[src/rtl/fwd_scoreboard.sv]
// Forwarding scoreboard: tracks in-flight producers (E..W) and resolves
// decode operands to forwarded data, a pending flag, or a stall.
// Ports: clk/reset (async, active-low); issue_* describe the decode
// instruction; rd_addr/rd_tuse/rf_data are per read port; res_data holds
// the stage results; fwd_data/fwd_pend are per port; stall and stall_cnt.
module fwd_scoreboard #(
    parameter int DATA_W = 32,
    parameter int REG_AW = 5,
    parameter int STAGES = 3,
    parameter int NREAD  = 2,
    parameter int TW     = 2
) (
    input  logic                     clk,
    input  logic                     reset,
    input  logic                     issue_valid,
    input  logic [REG_AW-1:0]        issue_dst,
    input  logic [TW-1:0]            issue_tnew,
    input  logic [NREAD*REG_AW-1:0]  rd_addr,
    input  logic [NREAD*TW-1:0]      rd_tuse,
    input  logic [NREAD*DATA_W-1:0]  rf_data,
    input  logic [STAGES*DATA_W-1:0] res_data,
    output logic [NREAD*DATA_W-1:0]  fwd_data,
    output logic [NREAD-1:0]         fwd_pend,
    output logic                     stall,
    output logic [15:0]              stall_cnt
);

    logic [STAGES-1:0]             valid_q, valid_d;
    logic [STAGES-1:0][REG_AW-1:0] dst_q, dst_d;
    logic [STAGES-1:0][TW-1:0]     tnew_q, tnew_d;
    logic [15:0]                   stall_cnt_q, stall_cnt_d;
    logic [NREAD-1:0]              stall_req;

    always_comb begin : resolve
        logic              hit;
        logic [TW-1:0]     hit_tnew;
        logic [DATA_W-1:0] hit_data;
        logic [REG_AW-1:0] addr;
        logic [TW-1:0]     tuse;
        fwd_data  = rf_data;
        fwd_pend  = '0;
        stall_req = '0;
        hit       = 1'b0;
        hit_tnew  = '0;
        hit_data  = '0;
        addr      = '0;
        tuse      = '0;
        for (int p = 0; p < NREAD; p++) begin
            hit      = 1'b0;
            hit_tnew = '0;
            hit_data = '0;
            addr     = rd_addr[p*REG_AW +: REG_AW];
            tuse     = rd_tuse[p*TW +: TW];
            // Scan oldest to youngest so the youngest match wins.
            for (int k = STAGES - 1; k >= 0; k--) begin
                if (valid_q[k] && dst_q[k] == addr && addr != '0) begin
                    hit      = 1'b1;
                    hit_tnew = tnew_q[k];
                    hit_data = res_data[k*DATA_W +: DATA_W];
                end
            end
            if (hit) begin
                if (hit_tnew == '0) begin
                    fwd_data[p*DATA_W +: DATA_W] = hit_data;
                end else if (hit_tnew <= tuse) begin
                    fwd_pend[p] = 1'b1;
                end else begin
                    stall_req[p] = 1'b1;
                end
            end
        end
    end

    assign stall     = issue_valid && (|stall_req);
    assign stall_cnt = stall_cnt_q;

    always_comb begin : shift
        valid_d     = '0;
        dst_d       = '0;
        tnew_d      = '0;
        stall_cnt_d = stall_cnt_q;
        // Entry 0 takes the decode instruction or a bubble.
        if (issue_valid && !stall) begin
            valid_d[0] = 1'b1;
            dst_d[0]   = issue_dst;
            tnew_d[0]  = issue_tnew;
        end
        for (int k = 1; k < STAGES; k++) begin
            valid_d[k] = valid_q[k-1];
            dst_d[k]   = dst_q[k-1];
            tnew_d[k]  = (tnew_q[k-1] == '0) ? '0 : tnew_q[k-1] - TW'(1);
        end
        if (stall && stall_cnt_q != 16'hFFFF) begin
            stall_cnt_d = stall_cnt_q + 16'd1;
        end
    end

    always_ff @(posedge clk or negedge reset) begin
        if (!reset) begin
            valid_q     <= '0;
            dst_q       <= '0;
            tnew_q      <= '0;
            stall_cnt_q <= '0;
        end else begin
            valid_q     <= valid_d;
            dst_q       <= dst_d;
            tnew_q      <= tnew_d;
            stall_cnt_q <= stall_cnt_d;
        end
    end

endmodule

[config.mk]
export PLATFORM = asap7
export DESIGN_NAME = fwd_scoreboard
export DESIGN_NICKNAME = d
export VERILOG_FILES = /design/src/rtl/fwd_scoreboard.sv
export SDC_FILE = /design/constraint.sdc
export NUM_CORES = 1
export LEC_CHECK = 0
export ABC_CLOCK_PERIOD_IN_PS = 450
export BUFFER_PORTS_ARGS = -buffer_cell BUFx2_ASAP7_75t_R
export CAP_MARGIN = 10
export CORE_MARGIN = 0.5
export CORE_UTILIZATION = 47
export CORNER = BC
export DETAILED_ROUTE_END_ITERATION = 6
export PLACE_DENSITY = 0.93
export SETUP_SLACK_MARGIN = 50.0
export SLEW_MARGIN = 20
export SYNTH_ARGS = -nofsm -noshare
export SYNTH_HDL_FRONTEND = slang
export SYNTH_SLANG_ARGS = --single-unit
[constraint.sdc]
# times in ps, capacitances in fF
create_clock -name clk -period 450 [get_ports clk]
set_input_delay 90 -clock clk [delete_from_list [all_inputs] [get_ports clk]]
set_output_delay 90 -clock clk [all_outputs]
set_load 5 [all_outputs]
Yosys cells after proc, flatten, opt, wreduce, memory -nomap -nowiden
Index checks and enable logic that the tools add are counted.
{ "word_totals": {"regBits": 40, "input_bits": 184, "output_inout_bits": 83, "word_cells": 82} }
{ "op_classes": {"addsub": 3, "n_lt_le_gt_ge": 2, "n_eq_ne": 7, "n_mux": 39, "n_reduce_logical": 23} }
{ "ops": {"columns": ["op", "count"], "rows": [
  ["2-to-1 mux 32 bit", 10],
  ["equality test 5 bit", 6],
  ["2-to-1 mux 1 bit", 19],
  ["2-to-1 mux 2 bit", 9],
  ["adder 16 x 1 -> 16 bit (second input constant)", 1],
  ["!= test 16 bit (second input constant)", 1],
  ["logical AND 1 bit", 15],
  ["nonzero test 5 bit", 2],
  ["logical NOT 2 bit", 4],
  ["2-to-1 mux 5 bit", 1],
  ["<= comparator 2 bit", 2],
  ["subtractor 2 x 1 -> 2 bit (second input constant)", 2],
  ["OR reduction 2 bit", 1],
  ["logical NOT 1 bit", 1]
]} }

Longest topological paths before layout
{ "depth": {"ltp_word": 15, "ltp_mapped": 11, "depth_no_buf": 10} }

Least setup slack after synthesis
Ideal clock, no wire load.
{ "synth_timing": {"path_kind": "input -> output", "startpoint": "in rd_addr[5]", "endpoint": "out fwd_data[32]", "t_arrival_ps": 314.4, "required_ps": 360.0, "slack_ps": 45.6, "path_stages": 10, "n_path_buf": 1, "path_cell_list": "AO222x2 -> OR4x1 -> OR3x2 -> OR3x1 -> AND2x2 -> OAI21x1 -> AOI21x1 -> BUFx2 -> OA211x2 -> AO21x1"} }
{ "synth_between": {"elab_chain_cells": 9, "elab_cells_between_ends": 22, "classes_between": "eq/ne: 3; mux: 11; reduce/logical: 8"} }
{ "synth_rtl": {"columns": ["item", "line_no", "source"], "rows": [
  ["start, declared", "18", "input logic [NREAD*REG_AW-1:0] rd_addr,"],
  ["equality test 5 bit", "56", "if (valid_q[k] && dst_q[k] == addr && addr != '0) begin"],
  ["logical AND 1 bit (2 in a row)", "56", null],
  ["2-to-1 mux 2 bit (3 in a row)", "56", null],
  ["logical NOT 2 bit", "63", "if (hit_tnew == '0) begin"],
  ["2-to-1 mux 32 bit", "63", null],
  ["2-to-1 mux 32 bit (*)", "62", "if (hit) begin"],
  ["end, declared", "22", "output logic [NREAD*DATA_W-1:0] fwd_data,"]
]} }
Every way passes the cells marked *; elsewhere a longest branch is shown, timed or not.

Worst setup path after layout
{ "layout_timing": {"startpoint": "in rd_addr[1]", "endpoint": "out fwd_data[27]"} }
Same word-level chain as after synthesis.

==> results.sh <==
export IMPL_dp_slack_ps=12.0
export IMPL_pwr_share_comb_pct=54.1
export IMPL_ys_types=36
export IMPL_drt_initial_drc_count=223
export IMPL_layout_commonest_cell="BUFx2"
export IMPL_worst_slew_margin_rel_pct=59.1
export IMPL_grt_pass1_vias=6292
export IMPL_firstDrtPassIters=4
export IMPL_period_share_pct=99.3
export IMPL_drcViolationCount=0
export IMPL_drive_gt1_share_pct=66.1
export IMPL_grt_pass1_wl_mm=3.09
export IMPL_power_frac_clock_pct=19.8
export IMPL_fin_tns_setup_ps=0
export IMPL_portBuffers=266
export IMPL_dp_hpwl_mm=1.49
export IMPL_ios=267
export IMPL_finalHoldViolations=0
export IMPL_pwr_share_seq_pct=26.1
export IMPL_skew_ps=2.71
export IMPL_tritoncts="done"
export IMPL_yosysWarningCount=1
export IMPL_wl_per_cell_um=2.50
export IMPL_rows=41
export IMPL_dieWidth_um=12.2
export IMPL_critPathKind="input port to output port"
export IMPL_cp_arrival_ps=357
export IMPL_place_congestion=0.578
export IMPL_ys_seq_elements=40
export IMPL_die_y_um=12.2
export IMPL_syn_inst=450
export IMPL_fillers=534
export IMPL_syn_cell_area_um2=58.8
export IMPL_whs_ps=38.0
export IMPL_leakage_nw=60.3
export IMPL_r2r_end="stall_cnt[7]$_DFFE_PN0P_"
export IMPL_coreArea_um2=123
export IMPL_placed_cell_area_um2=82.2
export IMPL_cts_htree_levels=2
export IMPL_period_minus_slack_ps=447
export IMPL_ys_seq_area_share_pct=25.8
export IMPL_cts_buffers=5
export IMPL_clock_latency_ps=42
export IMPL_grt_max_degree=41
export IMPL_crit_path_max_fanout=32
export IMPL_diodes=0
export IMPL_setup_viol=0
export IMPL_cp_startpoint="rd_addr[1]"
export IMPL_syn2layout_area_growth_pct=56.0
export IMPL_avgSynthCellArea_um2=0.131
export IMPL_overflow=0
export IMPL_rr_worst_depth=9
export IMPL_p_int_mw=0.284
export IMPL_grt_setup_unrepaired="yes"
export IMPL_viasPerCell=7.92
export IMPL_grtUsageTotal_pct=15.9
export IMPL_die_area_um2=148
export IMPL_ys_flop_type="DFFASRHQNx1"
export IMPL_finish_net_count=952
export IMPL_max_freq_mhz=2240
export IMPL_p_sw_share_pct=37.9
export IMPL_hp_class="register to register"
export IMPL_design_area_um2=91.8
export IMPL_power_total_mw=0.458
export IMPL_final_seq_area_um2=15.2
export IMPL_r2r_slack_ps=103
export IMPL_cts_path_max_buffers=2
export IMPL_multi_input_area_um2=40.2
export IMPL_root_buffer="BUFx4"
export IMPL_antenna_left=0
export IMPL_status="completed"
export IMPL_start_util_pct=47.8
export IMPL_totalWireLength_mm=2.13
export IMPL_critPathLaunchType="input port"
export IMPL_end_kind="output port"
export IMPL_tightest_slew_ps=131
export IMPL_drv_cap=0
export IMPL_cts_sinks=40
export IMPL_drv_slew=0
export IMPL_r2r_start="stall_cnt[0]$_DFFE_PN0P_"
export IMPL_num_vias=6736
export IMPL_peakVddDrop_mv=2.50
export IMPL_switchingPower_mw=0.174
export IMPL_async_reset_ff_share_pct=100
export IMPL_final_cell_mix="BUFx2 (193), BUFx6f (68), AO221x1 (66)"
export IMPL_cp_required_ps=360
export IMPL_power_density_nw_per_um2=4990
export IMPL_path_clk_slew_ps=19
export IMPL_postLayoutSetupSlackWorst_ps=3.29
export IMPL_crit_end="fwd_data[27]"
[how the worst min path moves through the flow]
| stage | start | endpoint | slack (ps) | depth (start not counted) |
|---|---|---|---|---|
| after global routing | valid_q[0]$_DFF_PN0_ | valid_q[1]$_DFF_PN0_ | 39 | 1 |
| final | valid_q[1]$_DFF_PN0_ | valid_q[2]$_DFF_PN0_ | 38 | 1 |
| after CTS | valid_q[1]$_DFF_PN0_ | valid_q[2]$_DFF_PN0_ | 36 | 1 |
| after detailed placement | valid_q[1]$_DFF_PN0_ | valid_q[2]$_DFF_PN0_ | 37 | 1 |
| after global placement | valid_q[1]$_DFF_PN0_ | valid_q[2]$_DFF_PN0_ | 35 | 1 |
| after floorplan | valid_q[1]$_DFF_PN0_ | valid_q[2]$_DFF_PN0_ | 35 | 1 |
[layout make-up]
cell class	instances	area share, %
tie cells	40	1.91
clock inverters	2	0.175
repair buffers	313	32.5
flip-flops and latches	40	16.5
well taps	82	2.61
multi-input cells	332	43.8
clock buffers	6	0.810
inverters	36	1.72
[synth_stat cells (6+ instances only)]
| cell | n | area share (%) |
|---|---|---|
| AO21x1 | 67 | 10 |
| AO221x1 | 66 | 16 |
| OA211x2 | 65 | 13 |
| DFFASRHQNx1 | 40 | 26 |
| BUFx2 | 38 | 4.7 |
| INVx1 | 36 | 2.7 |
| XOR2x2 | 18 | 4.9 |
| AND2x2 | 17 | 2.5 |
| OR3x1 | 14 | 2.1 |
| XNOR2x2 | 11 | 3.0 |
| NOR2x1 | 10 | 1.5 |
| OR4x1 | 10 | 1.7 |
| AND3x1 | 7 | 1.0 |
| AOI21x1 | 6 | 1.2 |
[power groups by stage]
stage	combinational [mW]	clock, mW	sequential [mW]
after global routing	0.254	0.0950	0.120
after detailed placement	0.204	0	0.122
after floorplan	0.126	0	0.120
after CTS	0.230	0.0919	0.119
final	0.248	0.0909	0.119
after global placement	0.201	0	0.122
[layer usage]
metal,vias up,wire length [µm],GRT usage [%]
M2,3372,564,31.3
M6,0,0,0
M1,2352,-,-
M4,178,360,5.65
M7,-,0,0
M5,0,141,6.20
M3,834,1060,34.5
[cells by family after synthesis]
| kind of cell | share of synthesized area (%) |
|---|---|
| simple gates | 12.5 |
| other cells | 0.0744 |
| xor+xnor | 9.40 |
| fa+ha+maj | 0.446 |
| compound gates | 43.9 |
| buf+inv | 7.93 |
| flops | 25.8 |
[repair_timing]
action,CTS,global route
setup endpoints to repair,67,66
pin swaps,18,15
hold buffers,0,0
gates resized for setup,149,82
setup buffers,13,6
cloned,5,3
[sequential cells by signal, summed over array words and instances (netlist names)]
register and flops:
valid_q 3, tnew_q 6, dst_q 5, dst_d 10, stall_cnt 16
[critical path: stages]
cell and delay, ps:
BUFx12f 10, OR5x1 40, AND3x1 19, BUFx3 15, BUFx3 13, NAND2x1 13
AND3x1 21, AOI21x1 11, BUFx3 18, OR3x1 21, BUFx10 20, AO21x2 31
BUFx6f 15
[stage by stage]
| step | utilization (%) | cells |
|---|---|---|
| after global placement | 66.8 | 816 |
| after global routing | 74.5 | 851 |
| final | 74.5 | 851 |
| after floorplan | - | 489 |
| after detailed placement | 66.8 | 816 |
| after CTS | 72.2 | 842 |
Power figures use the tool's default switching activity.
